===== src/rtl/branch_predictor.sv =====
// branch_predictor: 2-bit saturating-counter branch direction predictor.
// Define BP_GSHARE_EN to XOR a global history register into the index.
module branch_predictor #(
   parameter int BIT      = 32,
   parameter int IDX_BITS = 6
) (
   input  logic                clk,
   input  logic                rst,
   input  logic [BIT-1:0]      f_pc,
   output logic [IDX_BITS-1:0] f_idx,
   output logic                pred_taken,
   input  logic                ex_valid,
   input  logic                ex_is_br,
   input  logic [IDX_BITS-1:0] ex_idx,
   input  logic                ex_pred_taken,
   input  logic                comp_res,
   output logic                mispredict,
   output logic [31:0]         br_count,
   output logic [31:0]         miss_count
);

   localparam int DEPTH = 1 << IDX_BITS;

   logic [1:0]          tbl [DEPTH];
   logic                upd;
   logic                miss;
   logic [IDX_BITS-1:0] pc_idx;
   logic                unused_pc;

   assign upd       = ex_valid & ex_is_br;
   assign miss      = comp_res ^ ex_pred_taken;
   assign pc_idx    = f_pc[IDX_BITS+1:2];
   assign unused_pc = ^{f_pc[BIT-1:IDX_BITS+2], f_pc[1:0]};

`ifdef BP_GSHARE_EN
   logic [IDX_BITS-1:0] ghr;

   // Shift each resolved outcome into the global history
   always_ff @(posedge clk) begin
      if (rst) begin
         ghr <= '0;
      end else if (upd) begin
         ghr <= {ghr[IDX_BITS-2:0], comp_res};
      end
   end

   assign f_idx = pc_idx ^ ghr;
`else
   assign f_idx = pc_idx;
`endif

   // Prediction reads the pre-update counter; no bypass
   assign pred_taken = tbl[f_idx][1];

   // Train the addressed counter toward the resolved direction
   always_ff @(posedge clk) begin
      if (rst) begin
         for (int i = 0; i < DEPTH; i++) begin
            tbl[i] <= 2'b01;
         end
      end else if (upd) begin
         if (comp_res) begin
            if (tbl[ex_idx] != 2'b11) begin
               tbl[ex_idx] <= tbl[ex_idx] + 2'd1;
            end
         end else begin
            if (tbl[ex_idx] != 2'b00) begin
               tbl[ex_idx] <= tbl[ex_idx] - 2'd1;
            end
         end
      end
   end

   // Statistics and the one-cycle mispredict pulse
   always_ff @(posedge clk) begin
      if (rst) begin
         mispredict <= 1'b0;
         br_count   <= '0;
         miss_count <= '0;
      end else begin
         mispredict <= upd & miss;
         if (upd) begin
            br_count <= br_count + 32'd1;
            if (miss) begin
               miss_count <= miss_count + 32'd1;
            end
         end
      end
   end

endmodule


===== config.mk =====
export PLATFORM = asap7
export DESIGN_NAME = branch_predictor
export DESIGN_NICKNAME = d
export VERILOG_FILES = /design/src/rtl/branch_predictor.sv
export SDC_FILE = /design/constraint.sdc
export NUM_CORES = 1
export LEC_CHECK = 0
export ABC_AREA = 1
export BUFFER_PORTS_ARGS = -buffer_cell BUFx2_ASAP7_75t_R
export CORE_MARGIN = 1
export CORE_UTILIZATION = 30
export CORNER = TC
export CTS_CLUSTER_SIZE = 10
export DETAILED_ROUTE_END_ITERATION = 12
export PLACE_DENSITY = 0.46
export SETUP_SLACK_MARGIN = 30.0
export SKIP_CTS_REPAIR_TIMING = 1
export SLEW_MARGIN = 20
export SYNTH_ARGS = -nofsm -noshare
export SYNTH_HDL_FRONTEND = slang
export SYNTH_SLANG_ARGS = --single-unit

===== constraint.sdc =====
# times in ps, capacitances in fF
create_clock -name clk -period 610 [get_ports clk]
set_clock_uncertainty 20 [all_clocks]
set_input_delay 30.5 -clock clk [delete_from_list [all_inputs] [get_ports clk]]
set_output_delay 30.5 -clock clk [all_outputs]
set_load 10 [all_outputs]

Yosys cells after proc, flatten, opt, wreduce, memory -nomap -nowiden --
Memories as Yosys holds them, arrays and structs flattened. Cells that the tools add are included. W data, S select, Z words.
Word-level totals: flip-flop bits (word level) 65, bits of input ports 44, memories 1, memory bits (writable) 128
Memory list:
- tbl | depth 64, bits a word 2, read ports 2, clocked after Yosys merged registers in 0, write ports 64, RTL line 24 | logic [1:0] tbl [DEPTH];
Cells by class: reduce and logical (&&, ||, !) cells 3, add/subtract/negate cells 4, muxes and demuxes 16, eq/ne operators 1, bitwise gates (word level) 4
Operators with widths (number):
- $add A32 B1 Y32 const B | 2
- $mux W1 | 13
- $mux W6 | 1
- $mux W2 | 2
- $add A2 B1 Y2 const B | 1
- $and A1 B1 Y1 | 2
- $ne A2 B2 Y1 const B | 1
- $reduce_and A2 Y1 | 1
- $reduce_bool A2 Y1 | 1
- $reduce_or A2 Y1 | 1
- $sub A2 B1 Y2 const B | 1
- $or A1 B1 Y1 | 1
- $xor A1 B1 Y1 | 1

Depth between registers and ports, before layout --
Gate-level depths: netlist (run 1). An unclocked memory read counts as a cell.
word-level depth 10, mapped depth 17

Worst setup path before layout (run 1) --
Ideal clock, no wire load.
path type reg2reg, start register miss_count[2], end register miss_count[20], period minus slack after synthesis 370.5 ps, required time 573.3 ps, cell stages (with the launch flop) 11, path slack 239.5 ps, arrival time 333.8 ps, path buffers 0, cell sequence DFFHQNx1 INVx1 AND4x1 AND2x2 AND3x1 NAND2x1 NOR2x1 NAND2x1 INVx1 AO21x1 AND2x2
On the way: longest elaborated chain between the ends 1
Ends and longest elaborated chain:
- start: declaration | RTL line 19 | output logic [31:0] miss_count
- start signal: assignment | RTL line 85 | miss_count <= miss_count + 32'd1;
- $add A32 B1 Y32 | RTL line 85
No other way between the ends. A chain may end at the register's enable or synchronous reset.

==> flow_summary_export.csv, run 1 <==
group,metric,value,unit
outcome,outcome,"completed",
final_layout,drive_gt1_share,16.4,%
place,place_inst,2245,
global_routing,grt_pass1_wl,8720,um
worst_setup_path,crit_path_end_kind,"flop",
final_layout,design_area,236,um^2
worst_setup_path,slowest_delay,64,ps
die,core,736,um^2
timing,tns,0,ps
place,dp_hpwl,3750,um
global_routing,grt_pass1_vias,15100,
timing,period_needed,466,ps
detailed_routing,wl_m2,2560,um
timing,relSlewSlack,20.8,%
worst_setup_path,start_kind,"flop",
detailed_routing,via_count,16500,
final_layout,syn_to_final_growth,5.47,%
place,placed_area,226,um^2
cts,path_clk_slew,18,ps
detailed_routing,dr_wl_m4,383,um
yosys,yosysSeqAreaShare,25.2,%
power,irDropWorstVdd,2750,uV
cts,cts_tree,"built",
global_routing,grt_max_degree,110,
worst_setup_path,path_max_fanout,13,
yosys,syn_nets,2041,
worst_hold_path,hold_start,"ex_pred_taken",
timing,rsz0062_at_grt,"no",
yosys,synth_comb_area_leader,"compound AO/OA/AOI/OAI gates",
cts,clk_latency,94,ps
timing,fin_ws,144,ps
die,ioPinCount,116,
cts,clock-sinks,193,
place,routabilityCongestion,0.551,
global_routing,grt_overflow,0,
worst_setup_path,cp_data_required_time,655,ps
power,p_leak,206,nW
worst_hold_path,whs_path_depth,6,
detailed_routing,wl_m3,2860,um
worst_setup_path,r2r_cells,14,
die,dieArea,859,um^2
yosys,ys_types,36,
place,place_ws,64.7,ps
cts,numCtsBuffers,17,
cts,h-tree-depth,4,
timing,slew_violations,0,
detailed_routing,routedWlPerCell,2.58,um
power,totalPowerFinal,953,uW
final_layout,nNetsFinal,2063,
yosys,synthSimpleGateAreaFrac,29.9,%
detailed_routing,drt_iter0_drc,164,
timing,finalCritPeriodShare,76.4,%
final_layout,n_antenna_cell,0,
die,fp-row-count,100,
final_layout,fillers,3628,
worst_setup_path,critPathBufInv,3,
final_layout,finalNonFillerCells,2283,
worst_setup_path,cp_slowest_cell,"DFFHQNx1",
cts,clock-root-buffer,"BUFx8",
timing,setup_violations,0,
yosys,synth_area,224,um^2
die,fp.dieW,29.3,um
yosys,synth_fa_ha_area_share,0,%
yosys,synth-compound-area-share,31.5,%
worst_setup_path,r2r-end,"tbl[52][0]$_SDFFCE_PN1P_",
place,port_buffers,89,
detailed_routing,drt_pass1_iterations,4,
worst_setup_path,reg2reg_from,"tbl[55][1]$_SDFFCE_PN0P_",
timing,holdWs,10.2,ps
detailed_routing,antenna_left,0,
worst_hold_path,hp-class,"in2reg",
power,p_per_area,4040,nW/um^2
run,maxCapViolCount,0,
yosys,synthCells,1997,
detailed_routing,vias_per_cell,7.21,
yosys,synth_xor_area_share,0.502,%
yosys,synth_seq_cells,193,
detailed_routing,wl,5880,um
final_layout,utilization,32.0,%
worst_setup_path,worst-setup-path-type,"reg2reg",
worst_setup_path,cp.arrival,511,ps
die,start_util,30.4,%
worst_hold_path,holdPathEnd,"miss_count[31]$_SDFFE_PP0P_",
die,fp.dieH,29.3,um
timing,tightestPinTransition,253,ps
worst_setup_path,critPathTopFamily,"compound AO/OA/AOI/OAI gates",
yosys,ys_warn_count,1,
worst_setup_path,cp_cell_sequence,"INVx1, NAND2x1, INVx1, OAI21x1, AOI21x1, OAI21x1, NAND2x1, NOR2x1, NAND2x2, AOI21x1, BUFx3, OAI21x1, NOR2x1, AOI21x1",
cts,cts_buffer_depth,2,
worst_setup_path,ff2ff_setup_slack,144,ps
timing,fmax,2150,MHz
global_routing,track_usage,8.23,%
detailed_routing,route.detailed.drc,0,
yosys,synth.avg_cell_area,0.112,um^2
timing,hold_violations,0,
[cells in the final DEF, fill, tap and decap left out, types with 10 or more instances in the layout]
master / Yosys / final
INVx1: 293 / 292
OR3x1: 10 / 10
DFFHQNx1: 193 / 193
BUFx16f: 0 / 16
BUFx3: 16 / 20
AND2x2: 98 / 98
NAND2x1: 224 / 224
OAI21x1: 252 / 252
AO21x1: 68 / 68
AOI21x1: 245 / 245
AND3x1: 61 / 61
NOR2x1: 314 / 314
OA21x2: 45 / 45
BUFx2: 57 / 93
BUFx6f: 20 / 19
AND4x1: 15 / 15
[area by class of cell]
type	instances	area [um^2]	share of cell area, %
multi-input combinational	1378	138	58.6
sequential	193	56.3	23.9
inverter	296	13.1	5.54
timing repair buffer	133	11.5	4.89
tap	251	7.32	3.10
clock buffer	20	6.25	2.65
clock inverter	12	3.15	1.33
[state kept, by name, summed over array words and instances (netlist names)]
register and count:
tbl 128, mispredict 1, miss_count 32, br_count 32
[how the worst max path moves through the flow]
stage          cells after the start                     endpoint  slack (ps)                       start
4_1_cts                           15     tbl[18][0]$_SDFFCE_PN1P_         153                   ex_idx[0]
3_5_place_dp                      15     tbl[18][0]$_SDFFCE_PN1P_          65                   ex_idx[0]
5_1_grt                           14     tbl[52][0]$_SDFFCE_PN1P_         133    tbl[55][1]$_SDFFCE_PN0P_
2_1_floorplan                     10  miss_count[20]$_SDFFE_PP0P_         239  miss_count[2]$_SDFFE_PP0P_
6_report                          14     tbl[52][0]$_SDFFCE_PN1P_         144    tbl[55][1]$_SDFFCE_PN0P_
3_3_place_gp                      15     tbl[18][0]$_SDFFCE_PN1P_          68                   ex_idx[0]
[power breakdown]
group,total (mW),switching (mW),internal [mW]
combinational,0.150,0.110,0.0396
sequential,0.377,0.000983,0.376
clock,0.425,0.189,0.236
total,0.953,0.301,0.652
[metal layers]
| metal | track usage, % | vias up | part of all wire (%) |
|---|---|---|---|
| M1 | - | 6396 | - |
| M2 | 20.1 | 9299 | 44 |
| M3 | 16.6 | 701 | 49 |
| M4 | 1.87 | 53 | 6.5 |
| M5 | 1.48 | 2 | 1.3 |
| M6 | 0 | 0 | 0 |
| M7 | 0 | - | 0 |
[tightest hold or removal path: cells and delay by family]
kind,cells,cell delay (ps)
compound gates,2,22
xor+xnor,1,21
buf+inv,2,41
simple gates,1,7
[synth_stat cells]
cell	count	share of area [%]
AND2x2	98	3.8
AND3x1	61	2.4
AND4x1	15	0.68
AND5x1	6	0.31
AO21x1	68	2.7
AOI211x1	4	0.31
AOI21x1	245	13
AOI221x1	1	0.091
BUFx10	1	0.091
BUFx12f	22	2.6
BUFx2	57	1.9
BUFx3	16	0.63
BUFx4	1	0.046
BUFx4f	10	0.52
BUFx5	3	0.16
BUFx6f	20	1.3
DFFHQNx1	193	25
INVx1	293	5.7
INVx2	1	0.026
INVx3	1	0.033
INVx4	1	0.039
NAND2x1	224	8.8
NAND2x2	2	0.13
NAND3x1	4	0.29
NOR2x1	314	12
NOR2x2	6	0.39
NOR3x1	2	0.14
OA211x2	7	0.36
OA21x2	45	2.1
OAI21x1	252	13
OAI22x1	1	0.065
OR3x1	10	0.39
OR4x1	4	0.18
OR5x1	2	0.10
XNOR2x2	1	0.072
XOR2x2	6	0.43
[cell families after synthesis]
| logic type | count (synthesis) |
|---|---|
| simple gates | 748 |
| compound gates | 623 |
| buf+inv | 426 |
| flops | 193 |
| xor+xnor | 7 |
Power figures use the tool's default switching activity.
==> run 2: changes to the inputs <==
--- a/config.mk
+++ b/config.mk
@@ -5,7 +5,7 @@
 export SDC_FILE = /design/constraint.sdc
 export NUM_CORES = 1
 export LEC_CHECK = 0
-export ABC_AREA = 1
+export ABC_AREA = 0
 export BUFFER_PORTS_ARGS = -buffer_cell BUFx2_ASAP7_75t_R
 export CORE_MARGIN = 1
 export CORE_UTILIZATION = 30
==> constraint.sdc (replaced) <==
# times in ps, capacitances in fF
create_clock -name clk -period 448 [get_ports clk]
set_clock_uncertainty 20 [all_clocks]
set_input_delay 22.4 -clock clk [delete_from_list [all_inputs] [get_ports clk]]
set_output_delay 22.4 -clock clk [all_outputs]
set_load 10 [all_outputs]
==> run 2 against run 1 <==
Compared with the run above: routed wire length shrank 7.2%; synthesized cell count decreased by 30%; sequential share of layout area increased by 4.1 points; final area shrank 15%; via count down 14%; worst setup slack lost 130 ps; utilization grew 3.6 points; die area down 22%; non-clock buffer count up 140; critical path depth shrank 2; critical endpoint is now tbl[24][1]$_SDFFCE_PN0P_; largest power group unchanged.
==> flow_summary_export.csv, run 2 <==
group,metric,value,unit
worst_hold_path,hold_start,"comp_res",
yosys,synth_largest_area_cell,"DFFHQNx1",
final_layout,n_antenna_cell,0,
detailed_routing,wl_m3,2650,um
yosys,synthSimpleGateAreaFrac,30.0,%
run,maxCapViolCount,0,
cts,numCtsBuffers,17,
final_layout,syn_to_final_growth,17.8,%
timing,period_needed,429,ps
yosys,ys_async_sr_fraction,0,%
detailed_routing,wl,5460,um
yosys,synthMostInstantiatedCell,"DFFHQNx1",
place,place_ws,-32.0,ps
worst_setup_path,slowest_delay,62,ps
final_layout,design_area,202,um^2
worst_setup_path,cp_cell_sequence,"NAND2x1, OA211x2, AO21x1, OAI21x1, AND4x2, AND4x1, AO211x2, BUFx6f, BUFx6f, BUFx12f, OA31x2, AO21x1",
final_layout,largest_reg_flops,128,
die,fp.dieW,25.9,um
worst_setup_path,cp_slowest_cell,"DFFHQNx1",
detailed_routing,dr_wl_m4,453,um
worst_setup_path,critPathBufInv,3,
timing,finalCritPeriodShare,95.8,%
detailed_routing,antenna_left,0,
final_layout,layout_commonest_cell,"DFFHQNx1",
cts,cts_tree,"built",
die,fp-row-count,88,
global_routing,grt_pass1_vias,12300,
yosys,synth.area.top_cells,"DFFHQNx1 (33%), NAND2x1 (7.1%), OA31x2 (6.4%)",
timing,slew_violations,0,
yosys,synth_xor_area_share,2.37,%
die,start_util,30.2,%
detailed_routing,routedWlPerCell,3.15,um
detailed_routing,drt_pass1_iterations,4,
final_layout,nNetsFinal,1589,
die,fp.dieH,25.9,um
yosys,ys_types,38,
cts,clock-sinks,193,
global_routing,track_usage,9.37,%
final_layout,mostFrequentLayoutCells,"DFFHQNx1 (193), NAND2x1 (138), BUFx3 (131), INVx1 (115), AND3x1 (112)",
detailed_routing,route.detailed.drc,0,
detailed_routing,wl_m2,2260,um
worst_setup_path,crit_path_end_kind,"flop",
timing,tightestPinTransition,188,ps
global_routing,grt_overflow,0,
cts,path_clk_slew,15,ps
worst_hold_path,hp-class,"in2reg",
yosys,synthCells,1393,
global_routing,grt_max_degree,65,
yosys,yosysSeqAreaShare,32.9,%
final_layout,biggestRegsByFlops,"tbl: 128 flops, br_count: 32 flops, miss_count: 32 flops",
power,p_leak,211,nW
die,ioPinCount,116,
final_layout,largest-register,"tbl",
yosys,synth_area,171,um^2
cts,h-tree-depth,4,
timing,rsz0062_at_grt,"yes",
yosys,syn_nets,1437,
detailed_routing,via_count,14200,
worst_setup_path,cp_data_required_time,495,ps
die,dieArea,670,um^2
worst_setup_path,cp.arrival,476,ps
worst_setup_path,reg2reg_from,"tbl[28][1]$_SDFFCE_PN0P_",
yosys,synth.avg_cell_area,0.123,um^2
place,port_buffers,89,
detailed_routing,drt_iter0_drc,217,
outcome,outcome,"completed",
yosys,dominantRegCellSynth,"DFFHQNx1",
yosys,synth_seq_cells,193,
timing,relSlewSlack,41.4,%
die,core,566,um^2
yosys,synth_fa_ha_area_share,0,%
cts,clock-root-buffer,"BUFx8",
timing,fin_ws,18.8,ps
worst_setup_path,critPathTopFamily,"compound AO/OA/AOI/OAI gates",
worst_hold_path,whs_path_depth,6,
timing,holdWs,4.41,ps
yosys,synth_comb_area_leader,"simple AND/OR/NAND/NOR gates",
place,placed_area,185,um^2
power,irDropWorstVdd,2750,uV
cts,cts_buffer_depth,2,
yosys,ys_warn_count,1,
worst_hold_path,holdPathEnd,"miss_count[0]$_SDFFE_PP0P_",
yosys,synth_top_cell_area_share,32.9,%
worst_setup_path,r2r-end,"tbl[24][1]$_SDFFCE_PN0P_",
yosys,synth-compound-area-share,25.5,%
place,dp_hpwl,3520,um
worst_setup_path,path_max_fanout,7,
timing,setup_violations,0,
final_layout,drive_gt1_share,38.6,%
timing,tns,0,ps
worst_setup_path,worst-setup-path-type,"reg2reg",
timing,hold_violations,0,
detailed_routing,vias_per_cell,8.18,
worst_setup_path,r2r_cells,12,
place,routabilityCongestion,0.582,
worst_setup_path,ff2ff_setup_slack,19,ps
yosys,ys_top_cells_by_count,"DFFHQNx1 (193), NAND2x1 (138), BUFx2 (130)",
worst_setup_path,start_kind,"flop",
power,p_per_area,6380,nW/um^2
cts,clk_latency,88,ps
timing,fmax,2330,MHz
global_routing,grt_pass1_wl,7580,um
==> run 2: cell count changes after synthesis, sizes merged, moves of 78 or more <==
cell	change
NOR2	-252
AOI21	-243
OAI21	-226
INV	-178
NAND2	-87
OR4	+78
==> run 2: cell families after synthesis <==
family	Yosys count
AO/OA/AOI/OAI	350
XOR/XNOR	25
buffers and inverters	258
flip-flops	193
AND/OR/NAND/NOR	567
==> run 2: area by class of cell <==
| class | instances | area [um^2] |
|---|---|---|
| clock buffers | 22 | 6.77 |
| clock inverters | 9 | 1.63 |
| fillers | 2771 | 364 |
| inverters | 118 | 5.23 |
| multi-input cells | 942 | 99.3 |
| flip-flops and latches | 193 | 56.3 |
| well taps | 176 | 5.13 |
| repair buffers | 273 | 27.2 |
==> run 2: worst max-delay path by stage <==
stage                                          start                          end  slack [ps]  depth (start not counted)
after detailed placement                   ex_idx[0]     tbl[53][1]$_SDFFCE_PN0P_         -32                         12
after CTS                 miss_count[3]$_SDFFE_PP0P_  miss_count[31]$_SDFFE_PP0P_          13                          9
after global placement                     ex_idx[0]     tbl[45][1]$_SDFFCE_PN0P_         -33                         13
after floorplan           miss_count[3]$_SDFFE_PP0P_  miss_count[31]$_SDFFE_PP0P_         -12                         10
final                       tbl[28][1]$_SDFFCE_PN0P_     tbl[24][1]$_SDFFCE_PN0P_          19                         12
after global routing        tbl[63][1]$_SDFFCE_PN0P_     tbl[49][0]$_SDFFCE_PN1P_           9                         12
==> run 2: through the flow <==
step | instances | utilization (%) | power, mW
2_1_floorplan | 1393 | - | 0.658
3_3_place_gp | 1648 | 32.7 | 0.707
3_5_place_dp | 1648 | 32.7 | 0.706
4_1_cts | 1679 | 34.2 | 1.27
5_1_grt | 1733 | 35.6 | 1.31
6_report | 1733 | 35.6 | 1.29
==> run 2: power by group <==
part           internal [mW]  switching [mW]  total (mW)
clock                  0.338           0.239       0.576
combinational         0.0699           0.124       0.194
sequential             0.514         0.00112       0.515
total                  0.921           0.364        1.29
==> run 2: per-layer routing <==
metal  global-route usage, %  part of all wire [%]
M2                      22.4                    41
M3                      18.7                    49
M4                      2.26                   8.3
M5                      2.14                   1.7
M6                         0                     0
M7                         0                     0
==> run 2: worst reg2reg max path, delay by kind of cell (launching register included) <==
family / cells / stage delay, ps
AOI/OAI and AO/OA: 6 / 165
buffers and inverters: 3 / 74
DFF: 1 / 62
and+or+nand+nor: 3 / 92
==> run 3: changes to the inputs <==
==> constraint.sdc (replaced) <==
# times in ps, capacitances in fF
create_clock -name clk -period 448 [get_ports clk]
set_clock_uncertainty 20 [all_clocks]
set_input_delay 22.4 -clock clk [delete_from_list [all_inputs] [get_ports clk]]
set_output_delay 22.4 -clock clk [all_outputs]
set_load 2 [all_outputs]
==> run 3 against run 2 <==
Compared with the run above: fmax shrank 3.4%; largest power group unchanged; sequential cell count is the same; largest cell class unchanged; hold slack gained 0.66 ps; critical path type unchanged; die area is the same.
==> flow_summary_export.csv, run 3 (synthesized netlist as in run 2, its figures left out) <==
group,metric,value,unit
outcome,outcome,"completed",
worst_hold_path,hp-class,"in2reg",
timing,relSlewSlack,51.8,%
worst_setup_path,path_max_fanout,37,
die,fp-row-count,88,
final_layout,layout_commonest_cell,"DFFHQNx1",
final_layout,drive_gt1_share,38.4,%
die,fp.dieH,25.9,um
worst_hold_path,holdPathEnd,"miss_count[0]$_SDFFE_PP0P_",
cts,clock-sinks,193,
place,port_buffers,89,
place,place_inst,1652,
worst_hold_path,hold_start,"ex_valid",
detailed_routing,route.detailed.drc,0,
final_layout,mostFrequentLayoutCells,"DFFHQNx1 (193), NAND2x1 (138), BUFx3 (129), INVx1 (116), AND3x1 (113)",
power,pwr-share-comb,14.6,%
place,place_ws,-22.4,ps
final_layout,n_antenna_cell,0,
worst_hold_path,whs_path_depth,6,
detailed_routing,drt_iter0_drc,268,
cts,path_clk_slew,16,ps
power,p_leak,209,nW
cts,cts_tree,"built",
worst_setup_path,cp_data_required_time,504,ps
global_routing,track_usage,9.28,%
die,dieArea,670,um^2
cts,clock-root-buffer,"BUFx8",
timing,setup_violations,0,
detailed_routing,via_count,14000,
power,power_frac_seq,40.5,%
power,clkPwrFrac,44.9,%
final_layout,largest_reg_flops,128,
final_layout,finalNonFillerCells,1731,
die,start_util,30.2,%
worst_setup_path,r2r_cells,12,
cts,h-tree-depth,4,
final_layout,fillers,2712,
worst_setup_path,start_kind,"flop",
power,power_switching,379,uW
die,fp.dieW,25.9,um
final_layout,nNetsFinal,1586,
timing,hold_violations,0,
place,dp_hpwl,3530,um
power,p_per_area,6310,nW/um^2
timing,finalCritPeriodShare,99.2,%
detailed_routing,antenna_left,0,
final_layout,utilization,35.6,%
power,swShare,29.8,%
power,totalPowerFinal,1.27,mW
worst_setup_path,worst-setup-path-type,"reg2reg",
detailed_routing,drt_pass1_iterations,4,
cts,numCtsBuffers,17,
worst_setup_path,reg2reg_from,"tbl[52][1]$_SDFFCE_PN0P_",
worst_setup_path,cp.arrival,500,ps
cts,cts_buffer_depth,2,
final_layout,largest-register,"tbl",
timing,period_needed,444,ps
timing,slew_violations,0,
timing,rsz0062_at_grt,"yes",
worst_setup_path,r2r-end,"tbl[59][0]$_SDFFCE_PN1P_",
worst_setup_path,crit_path_end_kind,"flop",
final_layout,syn_to_final_growth,17.6,%
final_layout,biggestRegsByFlops,"tbl: 128 flops, br_count: 32 flops, miss_count: 32 flops",
place,routabilityCongestion,0.582,
run,maxCapViolCount,0,
detailed_routing,routedWlPerCell,3.10,um
global_routing,grt_pass1_wl,7510,um
detailed_routing,wl,5370,um
die,ioPinCount,116,
detailed_routing,vias_per_cell,8.09,
worst_setup_path,ff2ff_setup_slack,4,ps
timing,holdWs,5.07,ps
power,p_int,891,uW
timing,fin_ws,3.75,ps
global_routing,grt_pass1_vias,11900,
global_routing,grt_max_degree,59,
timing,fmax,2250,MHz
timing,tightestPinTransition,154,ps
power,irDropWorstVdd,3020,uV
global_routing,grt_overflow,0,
die,core,566,um^2
cts,clk_latency,85,ps
==> run 3: changes by cell type in the layout (fill, tap and decap cells not counted), sizes merged <==
cell     change
BUF          -6
INV          +1
CKINVDC      +3
==> run 3: routing by layer <==
metal  global-route usage, %  wire (um)
M4                      2.63        430
M5                      1.70         80
M2                      22.9       2330
M7                         0          0
M6                         0          0
M3                      17.9       2540
==> run 3: worst max-delay path: stages (launching register included) <==
cell      delay (ps)
DFFHQNx1          63
AND2x2            26
AO21x1            17
OA222x2           35
AO31x2            22
AND4x1            38
AOI221x1          24
BUFx3             28
AO211x2           31
BUFx6f            27
BUFx16f           28
OR4x1             44
OA21x2            19
==> run 3: metrics by stage <==
| stage | instance area [um^2] | setup TNS [ps] |
|---|---|---|
| 3_3_place_gp | 186 | -1223 |
| 2_1_floorplan | 172 | -19.4 |
| 3_5_place_dp | 186 | -1828 |
| 6_report | 201 | 0 |
| 4_1_cts | 195 | 0 |
| 5_1_grt | 201 | 0 |
==> run 3: area by class of cell <==
cell class,instances,area (um^2),area share [%]
Multi-Input combinational cell,942,99.2,49.3
Sequential cell,193,56.3,28.0
Tap cell,176,5.13,2.55
Clock buffer,19,5.95,2.96
Clock inverter,13,2.93,1.46
Timing Repair Buffer,270,26.5,13.2
Inverter,118,5.22,2.59
==> run 3: worst max path at each step <==
stage                                        endpoint                        from  slack [ps]
after floorplan           miss_count[31]$_SDFFE_PP0P_  miss_count[3]$_SDFFE_PP0P_         -11
after global routing         tbl[63][0]$_SDFFCE_PN1P_    tbl[52][1]$_SDFFCE_PN0P_           7
after detailed placement     tbl[41][0]$_SDFFCE_PN1P_                   ex_idx[0]         -22
after CTS                   br_count[31]$_SDFFE_PP0P_   br_count[10]$_SDFFE_PP0P_          15
final                        tbl[59][0]$_SDFFCE_PN1P_    tbl[52][1]$_SDFFCE_PN0P_           4
after global placement       tbl[41][0]$_SDFFCE_PN1P_                   ex_idx[2]         -17
==> run 3: power groups by stage <==
| stage | clock network [mW] | registers [mW] | logic [mW] |
|---|---|---|---|
| detailed placement | 0 | 0.531 | 0.170 |
| global route | 0.593 | 0.513 | 0.190 |
| floorplan | 0 | 0.531 | 0.121 |
| CTS | 0.575 | 0.515 | 0.170 |
| finish | 0.570 | 0.514 | 0.185 |
| global placement | 0 | 0.531 | 0.170 |
